**src/rtl/serial_mag_comparator_pkg.sv**
```systemverilog
// Shared types for the serial magnitude comparator: FSM states, decision codes
// and the slice-counter width helper.
package cmp_pkg;

  typedef enum logic [1:0] {
    IDLE,
    RUN,
    DONE
  } state_t;

  typedef enum logic [1:0] {
    EQ,
    AG,
    BG
  } dec_t;

  // Counter must hold WIDTH/DIGIT, the number of slices per comparison.
  function automatic int cnt_width(input int width, input int digit);
    return $clog2(width / digit + 1);
  endfunction

endpackage

```
**src/rtl/serial_mag_comparator_if.sv**
```systemverilog
// Start/operand/result bundle of the serial magnitude comparator.
interface serial_mag_comparator_if #(
  parameter int WIDTH = 8
) ();

  logic             start;
  logic [WIDTH-1:0] a;
  logic [WIDTH-1:0] b;
  logic             busy;
  logic             done;
  logic             eq;
  logic             ag;
  logic             bg;

  modport master (output start, a, b, input busy, done, eq, ag, bg);
  modport slave  (input start, a, b, output busy, done, eq, ag, bg);

endinterface

```
**src/rtl/serial_mag_comparator_digit.sv**
```systemverilog
// Combinational unsigned compare of one DIGIT-bit slice.
module digit_comparator #(
  parameter int DIGIT = 2
) (
  input  logic [DIGIT-1:0] a,
  input  logic [DIGIT-1:0] b,
  output logic             eq,
  output logic             ag,
  output logic             bg
);

  assign eq = (a == b);
  assign ag = (a > b);
  assign bg = (a < b);

endmodule

```
**src/rtl/serial_mag_comparator.sv**
```systemverilog
// Serial unsigned magnitude comparator, DIGIT bits per cycle, MSB slice first.
// Define CMP_EARLY_EXIT_EN to finish as soon as the first differing slice is seen.
module serial_mag_comparator
  import cmp_pkg::*;
#(
  parameter int WIDTH = 8,
  parameter int DIGIT = 2
) (
  input logic                    clk,
  input logic                    rst,
  serial_mag_comparator_if.slave bus
);

  localparam int NSLICE = WIDTH / DIGIT;
  localparam int CW     = cnt_width(WIDTH, DIGIT);

  generate
    if (WIDTH < 2 || DIGIT < 1 || (WIDTH % DIGIT) != 0) begin : g_bad_param
      $error("serial_mag_comparator: WIDTH must be >= 2 and a multiple of DIGIT");
    end
  endgenerate

  state_t           state_reg;
  dec_t             dec_reg;
  dec_t             dec_next;
  logic [WIDTH-1:0] a_sh_reg;
  logic [WIDTH-1:0] b_sh_reg;
  logic [CW-1:0]    cnt_reg;
  logic             busy_reg;
  logic             done_reg;
  logic             eq_reg;
  logic             ag_reg;
  logic             bg_reg;

  logic slice_eq;
  logic slice_ag;
  logic slice_bg;
  logic run_last;

  digit_comparator #(.DIGIT(DIGIT)) u_digit (
    .a  (a_sh_reg[WIDTH-1 -: DIGIT]),
    .b  (b_sh_reg[WIDTH-1 -: DIGIT]),
    .eq (slice_eq),
    .ag (slice_ag),
    .bg (slice_bg)
  );

  // The first differing slice decides; later slices never override it.
  always_comb begin
    dec_next = dec_reg;
    if (dec_reg == EQ && !slice_eq) begin
      dec_next = slice_ag ? AG : BG;
    end
  end

`ifdef CMP_EARLY_EXIT_EN
  assign run_last = (cnt_reg == CW'(1)) || (dec_reg == EQ && slice_bg != slice_ag);
`else
  assign run_last = (cnt_reg == CW'(1));
`endif

  always_ff @(posedge clk or posedge rst) begin
    if (rst) begin
      state_reg <= IDLE;
      dec_reg   <= EQ;
      a_sh_reg  <= '0;
      b_sh_reg  <= '0;
      cnt_reg   <= '0;
      busy_reg  <= 1'b0;
      done_reg  <= 1'b0;
      eq_reg    <= 1'b0;
      ag_reg    <= 1'b0;
      bg_reg    <= 1'b0;
    end else begin
      case (state_reg)
        IDLE, DONE: begin
          done_reg <= 1'b0;
          if (bus.start) begin
            a_sh_reg  <= bus.a;
            b_sh_reg  <= bus.b;
            cnt_reg   <= CW'(NSLICE);
            dec_reg   <= EQ;
            state_reg <= RUN;
            busy_reg  <= 1'b1;
          end else begin
            state_reg <= IDLE;
            busy_reg  <= 1'b0;
          end
        end
        RUN: begin
          a_sh_reg <= a_sh_reg << DIGIT;
          b_sh_reg <= b_sh_reg << DIGIT;
          cnt_reg  <= cnt_reg - CW'(1);
          dec_reg  <= dec_next;
          if (run_last) begin
            // Results only change here, so they hold across the next run.
            state_reg <= DONE;
            busy_reg  <= 1'b0;
            done_reg  <= 1'b1;
            eq_reg    <= (dec_next == EQ);
            ag_reg    <= (dec_next == AG);
            bg_reg    <= (dec_next == BG);
          end
        end
        default: begin
          state_reg <= IDLE;
          busy_reg  <= 1'b0;
          done_reg  <= 1'b0;
        end
      endcase
    end
  end

  assign bus.busy = busy_reg;
  assign bus.done = done_reg;
  assign bus.eq   = eq_reg;
  assign bus.ag   = ag_reg;
  assign bus.bg   = bg_reg;

endmodule

```
**src/flat_wrapper.sv**
```systemverilog
// flat-port wrapper written by rule: the top's interface ports become plain ports
module serial_mag_comparator_flat import cmp_pkg::*;
#(
  parameter int WIDTH = 8,
  parameter int DIGIT = 2
)
  (clk, rst, bus_start, bus_a, bus_b, bus_busy, bus_done, bus_eq, bus_ag, bus_bg);
  serial_mag_comparator_if #(.WIDTH(WIDTH)) bus_i ();
  input logic clk;
  input logic rst;
  input wire logic [$bits(bus_i.start)-1:0] bus_start;
  input wire logic [$bits(bus_i.a)-1:0] bus_a;
  input wire logic [$bits(bus_i.b)-1:0] bus_b;
  output wire logic [$bits(bus_i.busy)-1:0] bus_busy;
  output wire logic [$bits(bus_i.done)-1:0] bus_done;
  output wire logic [$bits(bus_i.eq)-1:0] bus_eq;
  output wire logic [$bits(bus_i.ag)-1:0] bus_ag;
  output wire logic [$bits(bus_i.bg)-1:0] bus_bg;
  assign bus_i.start = bus_start;
  assign bus_i.a = bus_a;
  assign bus_i.b = bus_b;
  assign bus_busy = bus_i.busy;
  assign bus_done = bus_i.done;
  assign bus_eq = bus_i.eq;
  assign bus_ag = bus_i.ag;
  assign bus_bg = bus_i.bg;
  serial_mag_comparator #(.WIDTH(WIDTH), .DIGIT(DIGIT)) u_core (.clk(clk), .rst(rst), .bus(bus_i));
endmodule
```
**config.mk**
```make
export PLATFORM = asap7
export DESIGN_NAME = serial_mag_comparator_flat
export DESIGN_NICKNAME = d
export VERILOG_FILES = /design/src/rtl/serial_mag_comparator_pkg.sv /design/src/rtl/serial_mag_comparator_if.sv /design/src/rtl/serial_mag_comparator_digit.sv /design/src/rtl/serial_mag_comparator.sv /design/src/flat_wrapper.sv
export SDC_FILE = /design/constraint.sdc
export NUM_CORES = 1
export LEC_CHECK = 0
export BUFFER_PORTS_ARGS = -buffer_cell BUFx4_ASAP7_75t_R
export CAP_MARGIN = 20
export CORE_ASPECT_RATIO = 1.25
export CORE_UTILIZATION = 25
export CORNER = BC
export CTS_CLUSTER_SIZE = 8
export DETAILED_ROUTE_END_ITERATION = 10
export GPL_TIMING_DRIVEN = 0
export PLACE_DENSITY_LB_ADDON = 0.12
export SKIP_CTS_REPAIR_TIMING = 1
export SLEW_MARGIN = 20
export SYNTH_ARGS = -nofsm -noshare
export SYNTH_HDL_FRONTEND = slang
export SYNTH_SLANG_ARGS = --single-unit
```
**constraint.sdc**
```tcl
# times in ps, capacitances in fF
create_clock -name clk -period 150 [get_ports clk]
set_input_delay 15 -clock clk [delete_from_list [all_inputs] [get_ports clk]]
set_output_delay 15 -clock clk [all_outputs]
set_load 2 [all_outputs]
```
==> results of run 1 <==
==> cells by family (layout without fill, tap and decap cells) <==
family / count (synthesis) / in the layout / share of synthesized area [%]
flip-flops: 26 / 26 / 54.17
AO/OA/AOI/OAI: 44 / 44 / 25.64
other: 1 / 26 / 0.2404
XOR/XNOR: 1 / 1 / 0.8814
AND/OR/NAND/NOR: 18 / 18 / 9.455
buffers and inverters: 32 / 80 / 9.615
==> metal layers <==
layer  global-route usage (%)  wire [µm]
M7                          0          0
M6                          0          0
M5                      1.494         13
M4                      1.369         34
M3                      10.20        218
M2                      9.962        148
==> final cells by class <==
type / instances / area share [%]
repair buffers: 44 / 16.13
multi-input cells: 63 / 25.51
flip-flops and latches: 26 / 37.08
clock buffers: 4 / 1.481
well taps: 70 / 7.680
tie cells: 26 / 4.279
inverters: 27 / 4.882
plain buffers: 5 / 2.962
==> metrics by stage <==
step / hold WS (ps) / instances / setup slack [ps]
after CTS: -6.282 / 244 / -28.14
final: 1.777 / 265 / -6.744
after global routing: 0.09029 / 265 / -10.92
after floorplan: 19.25 / 147 / 1.620
after global placement: 38.61 / 240 / -18.83
after detailed placement: 39.07 / 240 / -18.13
==> cell usage in the layout (no fill, tap or decap), types with 3 or more instances in the layout <==
| cell | instances |
|---|---|
| AND2x4 | 3 |
| AO21x1 | 16 |
| AO32x1 | 16 |
| BUFx2 | 8 |
| BUFx3 | 15 |
| BUFx4 | 21 |
| BUFx6f | 6 |
| DFFASRHQNx1 | 26 |
| INVx1 | 25 |
| NAND2x1 | 6 |
| OA211x2 | 4 |
| OA21x2 | 3 |
| TIEHIx1 | 26 |
==> worst max-delay path by stage <==
stage	slack (ps)	startpoint	to	cells after the start
after floorplan	2	u_core.state_reg[1]	u_core.b_sh_reg[7]	4
after global placement	-19	u_core.state_reg[1]	u_core.b_sh_reg[2]	4
after detailed placement	-18	u_core.state_reg[1]	u_core.b_sh_reg[4]	4
after CTS	-28	u_core.state_reg[0]	bus_busy	4
after global routing	-11	u_core.state_reg[0]	bus_busy	4
final	-7	u_core.state_reg[0]	bus_busy	4
==> report_power, final <==
group | total [mW] | switching [mW] | leakage [nW] | internal [mW]
Combinational | 0.805 | 0.352 | 9.87 | 0.452
Clock | 0.141 | 0.0836 | 0.283 | 0.0576
Sequential | 0.474 | 0.0731 | 2.90 | 0.400
==> worst register-to-register path, delay by kind of cell, from the launching register on <==
kind | cells | stage delay (ps)
and+or+nand+nor | 1 | 16
AOI/OAI and AO/OA | 2 | 32
DFF | 1 | 47
buffers and inverters | 3 | 47
==> impl_metrics.yaml, run 1 <==
sta:
  worst_pin_slew_ps: 167.5
  setup_viol: 11
  grt_setup_unrepaired: "yes"
  min_period_over_period_pct: 104.5
  maxSlewViolCount: 0
  final.setup.worst_slack_ps: -6.744
  finClkSkew_ps: 3.252
  finalHoldViolCount: 0
  max_freq_mhz: 6380
  period_needed_ps: 156.7
  max-slew-margin-rel_pct: 47.67
  timing.setup.tns_ps: -25.70
run:
  cap_violations: 0
min_path:
  min_from: "bus_a[2]"
  min_to: "u_core.a_sh_reg[2]"
  min_path_type: "in2reg"
  holdPathStages: 3
route:
  first_pass_iters: 4
  drt_iter0_markers: 42
  antenna_left: 0
  viasPerCell: 5.430
  vias: 1439
  routed_wirelength_um: 414
  drc: 0
  routedWlPerCell_um: 1.562
worst_setup_path:
  cp_cell_sequence: "BUFx6f -> INVx6 -> BUFx12f -> BUFx6f"
  cp.arrival_ps: 142
  critPathKind: "reg2out"
  worst_path_max_delay_cell: "DFFASRHQNx1"
  endpoint_kind: "output pin"
  crit_fanout: 8
  crit_path_frequent_cell: "BUFx6f"
  rr_startpoint: "u_core.state_reg[0]"
  slowest_delay_ps: 47
  cpLargestDelayFamily: "buffers and inverters"
  r2r-end: "u_core.a_sh_reg[6]"
  crit_required_ps: 135
  critPathBufInv: 4
  r2r_setup_slack_ps: -5
  r2r_cells: 6
  worstSetupStartpointType: "register"
synth:
  netlist_area_um2: 18.20
  synth_top_area_share_pct: 54.17
  synthCells: 122
  synth_flop_cell: "DFFASRHQNx1"
  yosysWarnings: 1
  synth.most_common_cell: "DFFASRHQNx1"
  synth_cell_types: 23
  ys_seq_elements: 26
  synth_top_area_cell: "DFFASRHQNx1"
  synthArstFlopShare_pct: 100.0
  ys_top_cells_by_count: "DFFASRHQNx1, INVx1, AO21x1, AO32x1, NAND2x1"
  ys_seq_area_share_pct: 54.17
  synth.area.top_cells: "DFFASRHQNx1, AO32x1, AO21x1, INVx1, NAND2x1"
  syn_area_per_cell_um2: 0.1491
cells_and_area:
  syn_to_final_growth_pct: 46.07
  drive_gt1_share_pct: 35.90
  final_util_pct: 37.20
  diodes: 0
  final_area_um2: 26.58
  fillCellCount: 375
  final_nets: 215
  regArea_um2: 9.856
  multi_input_area_um2: 6.780
clock_tree:
  clk_pin_slew_ps: 34
  cts_tree: "built"
  cts-root-buf: "BUFx2"
  cts_htree_levels: 1
  cts_made_buffers: 3
  cts.sinks: 26
  cts_max_path_buffers: 2
  clk_latency_ps: 38
floorplanning:
  die_area_um2: 111.1
  dieHeight_um: 11.54
  core_um2: 71.44
  start_util_pct: 25.47
  ioPinCount: 24
  die_w_um: 9.630
  placementRows: 35
power_and_ir_drop:
  p_total_mw: 1.419
  vdd_ir_drop_max_mv: 6.800
  power.leakage_nw: 13.06
  powerDensity_nw_per_um2: 53400
placement:
  dp_hpwl_um: 290.4
  place_congestion: 0.5169
  dpl-instance-area_um2: 23.68
  port-buffer-count: 23
outcome:
  status: "finished, violations left"
  violations: "setup timing"
grt:
  grt_use_total_pct: 4.751
  grt_pass1_wl_um: 658
  grt_max_degree: 27
  grt_overflow: 0
  grt_pass1_vias: 1350
No activity file was read; power rests on OpenSTA's default activity.
==> inputs of run 2 (changes only) <==
--- a/config.mk
+++ b/config.mk
@@ -8,8 +8,9 @@
 export BUFFER_PORTS_ARGS = -buffer_cell BUFx4_ASAP7_75t_R
 export CAP_MARGIN = 20
 export CORE_ASPECT_RATIO = 1.25
-export CORE_UTILIZATION = 25
+export CORE_UTILIZATION = 44
 export CORNER = BC
+export CTS_BUF_LIST = BUFx4_ASAP7_75t_R BUFx8_ASAP7_75t_R
 export CTS_CLUSTER_SIZE = 8
 export DETAILED_ROUTE_END_ITERATION = 10
 export GPL_TIMING_DRIVEN = 0
==> run 2 against run 1 <==
Utilization is 27 points higher; register-to-register slack improved by 3 ps; via count is 1.9% higher; critical endpoint unchanged; fmax grew 1.3%; hold slack better by 0.49 ps; critical path type unchanged; the flow still finishes with violations (setup timing); combinational power fell by 3.4%.
==> impl_metrics.yaml, run 2 (synthesized netlist as in run 1, its figures left out) <==
floorplanning:
  ioPinCount: 24
  dieHeight_um: 9.189
  core_um2: 40.18
  die_w_um: 7.751
  start_util_pct: 45.28
  die_area_um2: 71.22
  placementRows: 26
route:
  top_layer_used: "M5"
  first_pass_iters: 4
  routed_wirelength_um: 384
  antenna_left: 0
  viasPerCell: 6.033
  wl_m3_um: 203
  drc: 0
  dr_wl_m4_um: 39
  vias: 1466
  wl_m2_um: 127
  routedWlPerCell_um: 1.580
  drt_iter0_markers: 42
power_and_ir_drop:
  p_total_mw: 1.376
  vdd_ir_drop_max_mv: 23.08
  powerDensity_nw_per_um2: 53670
  power.leakage_nw: 12.86
cells_and_area:
  syn_to_final_growth_pct: 40.86
  regArea_um2: 9.856
  finalNonFillerCells: 243
  fillCellCount: 210
  diodes: 0
  drive_gt1_share_pct: 35.08
  multi_input_area_um2: 6.780
  layout_common_cells: "DFFASRHQNx1, TIEHIx1, INVx1, BUFx4"
  final_nets: 212
placement:
  port-buffer-count: 23
  dpl.cell_count: 222
  place_congestion: 0.5117
  dp_hpwl_um: 262.9
clock_tree:
  clk_latency_ps: 40
  cts_htree_levels: 1
  clk_pin_slew_ps: 19
  cts_tree: "built"
  cts.sinks: 26
  cts-root-buf: "BUFx4"
  cts_made_buffers: 3
  cts_max_path_buffers: 2
worst_setup_path:
  endpoint_kind: "output pin"
  crit_path_frequent_cell: "BUFx6f"
  cp_cell_sequence: "BUFx6f -> INVx6 -> BUFx12f -> BUFx6f"
  r2r_setup_slack_ps: -2
  r2r-end: "u_core.bus.eq"
  critPathKind: "reg2out"
  crit_required_ps: 135
  slowest_delay_ps: 44
  worst_path_max_delay_cell: "DFFASRHQNx1"
  cp.arrival_ps: 140
  crit_fanout: 8
  rr_startpoint: "u_core.state_reg[0]"
  r2r_cells: 7
  worstSetupStartpointType: "register"
sta:
  maxSlewViolCount: 0
  final.setup.worst_slack_ps: -4.758
  finClkSkew_ps: 1.986
  max_freq_mhz: 6462
  max-slew-margin-rel_pct: 50.28
  whs_ps: 2.262
  finalHoldViolCount: 0
  period_needed_ps: 154.8
  min_period_over_period_pct: 103.2
  worst_pin_slew_ps: 159.1
  setup_viol: 10
  grt_setup_unrepaired: "yes"
grt:
  grt_pass1_vias: 1315
  grt_use_total_pct: 6.422
  grt_pass1_wl_um: 583
  grt_max_degree: 27
  grt_overflow: 0
min_path:
  min_from: "bus_a[2]"
  min_to: "u_core.a_sh_reg[2]"
  holdPathStages: 3
  min_path_type: "in2reg"
outcome:
  violations: "setup timing"
  status: "finished, violations left"
run:
  cap_violations: 0
[run 2: report_power, final]
part	internal, mW	total [mW]	switching (mW)
logic	0.427	0.778	0.351
clock network	0.0487	0.123	0.0740
registers	0.401	0.475	0.0738
[run 2: area by class of cell]
cell class,count,area share (%)
sequential,26,38.45
multi-input combinational,63,26.45
timing repair buffer,41,15.64
tap,52,5.916
inverter,27,5.063
tie,26,4.437
buffer,5,2.844
clock buffer,3,1.195
[run 2: per-stage QoR]
step	utilization [%]	worst slack (ps)	area [µm²]	setup TNS [ps]
floorplan	-	1.620	19.29	0
global placement	57.62	-14.26	23.15	-149.7
detailed placement	57.62	-15.10	23.15	-154.6
CTS	58.38	-25.13	23.46	-213.8
global route	63.79	-7.817	25.63	-40.74
finish	63.79	-4.758	25.63	-10.88
[run 2: metal layers]
metal  vias up  track usage (%)
M4          16            1.912
M2         805            13.89
M1         536                -
M6           0                0
M7           -                0
M3         109            12.98
M5           0            2.582
[run 2: worst max-delay path by stage]
stage / from / to / slack (ps) / depth (start not counted)
floorplan: u_core.state_reg[1] / u_core.b_sh_reg[7] / 2 / 4
global placement: u_core.state_reg[1] / u_core.b_sh_reg[4] / -14 / 4
detailed placement: u_core.state_reg[1] / u_core.b_sh_reg[4] / -15 / 4
CTS: u_core.state_reg[0] / bus_busy / -25 / 4
global route: u_core.state_reg[0] / bus_busy / -8 / 4
finish: u_core.state_reg[0] / bus_busy / -5 / 4
[run 2: worst max-delay path: cells and delay by family (launching register included)]
kind,cells,cell delay (ps)
buf+inv,4,53
flops,1,44
==> inputs of run 3 (changes only) <==
--- a/config.mk
+++ b/config.mk
@@ -14,6 +14,7 @@
 export CTS_CLUSTER_SIZE = 8
 export DETAILED_ROUTE_END_ITERATION = 10
 export GPL_TIMING_DRIVEN = 0
+export HOLD_SLACK_MARGIN = 6.0
 export PLACE_DENSITY_LB_ADDON = 0.12
 export SKIP_CTS_REPAIR_TIMING = 1
 export SLEW_MARGIN = 20
==> run 3 against run 2 <==
Clock skew decreased by 0.26 ps; the flow still finishes with violations (setup timing); sequential cell count stayed put; cell count grew 5.8%; clock-buffer cell count is the same; highest routed layer unchanged.
==> impl_metrics.yaml, run 3 (synthesized netlist as in run 1, its figures left out) <==
clock_tree:
  cts_htree_levels: 1
  cts_made_buffers: 3
  clk_pin_slew_ps: 19
  clk_latency_ps: 40
  cts_max_path_buffers: 2
  cts.sinks: 26
  cts_tree: "built"
  cts-root-buf: "BUFx4"
grt:
  grt_use_total_pct: 6.422
  grt_overflow: 0
  grt_max_degree: 27
  grt.busiest_layer: "M2"
  grt_pass1_wl_um: 583
  gr-usage-m2_pct: 13.89
  m4_usage_pct: 1.912
  grt_pass1_vias: 1315
  m3_usage_pct: 12.98
cells_and_area:
  diodes: 0
  syn_to_final_growth_pct: 46.47
  drive_gt1_share_pct: 39.51
  final_nets: 226
  layout_common_cells: "DFFASRHQNx1, TIEHIx1, INVx1, BUFx4, BUFx2"
  finalNonFillerCells: 257
  fillCellCount: 208
  final_area_um2: 26.65
floorplanning:
  start_util_pct: 45.28
  die_w_um: 7.751
  placementRows: 26
  die_area_um2: 71.22
  dieHeight_um: 9.189
  ioPinCount: 24
  core_um2: 40.18
sta:
  final.setup.worst_slack_ps: -5.188
  worst_pin_slew_ps: 158.6
  max_freq_mhz: 6444
  grt_setup_unrepaired: "yes"
  maxSlewViolCount: 0
  finalHoldViolCount: 0
  min_period_over_period_pct: 103.5
  max-slew-margin-rel_pct: 50.43
  setup_viol: 10
  finClkSkew_ps: 1.725
  period_needed_ps: 155.2
worst_setup_path:
  worstSetupStartpointType: "register"
  endpoint_kind: "output pin"
  crit_fanout: 8
  critPathKind: "reg2out"
  crit_required_ps: 135
  cp_cell_sequence: "BUFx6f -> INVx6 -> BUFx12f -> BUFx6f"
  slowest_delay_ps: 44
  crit_path_frequent_cell: "BUFx6f"
  worst_path_max_delay_cell: "DFFASRHQNx1"
  cp.arrival_ps: 140
  r2r_cells: 7
route:
  vias: 1505
  first_pass_iters: 3
  viasPerCell: 5.856
  antenna_left: 0
  drc: 0
  routedWlPerCell_um: 1.541
  drt_iter0_markers: 48
  routed_wirelength_um: 396
power_and_ir_drop:
  p_total_mw: 1.386
  switching_share_pct: 36.29
  power.leakage_nw: 13.47
  power.switching_mw: 0.5028
  combPwrFrac_pct: 56.8
  vdd_ir_drop_max_mv: 23.23
  p_int_mw: 0.8829
  seq_power_share_pct: 34.3
  clockPowerShare_pct: 8.9
  powerDensity_nw_per_um2: 51990
placement:
  dp_hpwl_um: 262.9
  place_congestion: 0.5117
  dpl-instance-area_um2: 23.15
  dpl.cell_count: 222
  place_ws_ps: -15.10
  port-buffer-count: 23
min_path:
  min_path_type: "in2reg"
  holdPathStages: 3
outcome:
  status: "finished, violations left"
  violations: "setup timing"
run:
  cap_violations: 0
[run 3: changes by cell type in the layout (fill, tap and decap cells not counted)]
cell / change
BUFx2: +14
[run 3: routing by layer]
layer / up-vias / share of wire, % / routed length (µm)
M1: 564 / - / -
M2: 827 / 33 / 130
M3: 101 / 54 / 212
M4: 13 / 9.6 / 38
M5: 0 / 3.5 / 14
M6: 0 / 0 / 0
M7: - / 0 / 0
[run 3: worst max-delay path, delay by kind of cell, from the launching register on]
family,cells,cell delay (ps)
flops,1,44
buf+inv,4,53
[run 3: final timing paths]
check	start	to	slack (ps)
max	u_core.state_reg[0]	bus_busy	-5
min	bus_a[1]	u_core.a_sh_reg[1]	6
max reg2reg	u_core.state_reg[0]	u_core.bus.eq	-2
min reg2reg	u_core.bus.ag	u_core.bus.ag	39
max in group asynchronous	rst	u_core.b_sh_reg[2]	109
min in group asynchronous	rst	u_core.cnt_reg[1]	18
[run 3: power groups by stage]
stage / clock network [mW] / logic [mW] / registers [mW]
4_1_cts: 0.125 / 0.639 / 0.475
3_5_place_dp: 0 / 0.636 / 0.483
6_report: 0.124 / 0.787 / 0.475
5_1_grt: 0.131 / 0.815 / 0.479
2_1_floorplan: 0 / 0.533 / 0.472
3_3_place_gp: 0 / 0.630 / 0.481
[run 3: per-stage QoR]
step                      utilization, %  hold slack (ps)  TNS [ps]
after floorplan                        -            19.25         0
after global routing               66.33            5.782    -38.12
after detailed placement           57.62            38.92    -154.6
after global placement             57.62            38.68    -149.7
final                              66.33            6.297    -11.84
after CTS                          58.38           -5.774    -213.8
[run 3: area by class of cell]
cell class	count	area [µm²]	share of cell area, %
flip-flops and latches	26	9.856	36.98
plain buffers	5	0.7290	2.735
well taps	52	1.516	5.689
tie cells	26	1.137	4.267
repair buffers	55	5.030	18.87
inverters	27	1.298	4.869
clock buffers	3	0.3062	1.149
multi-input cells	63	6.780	25.44
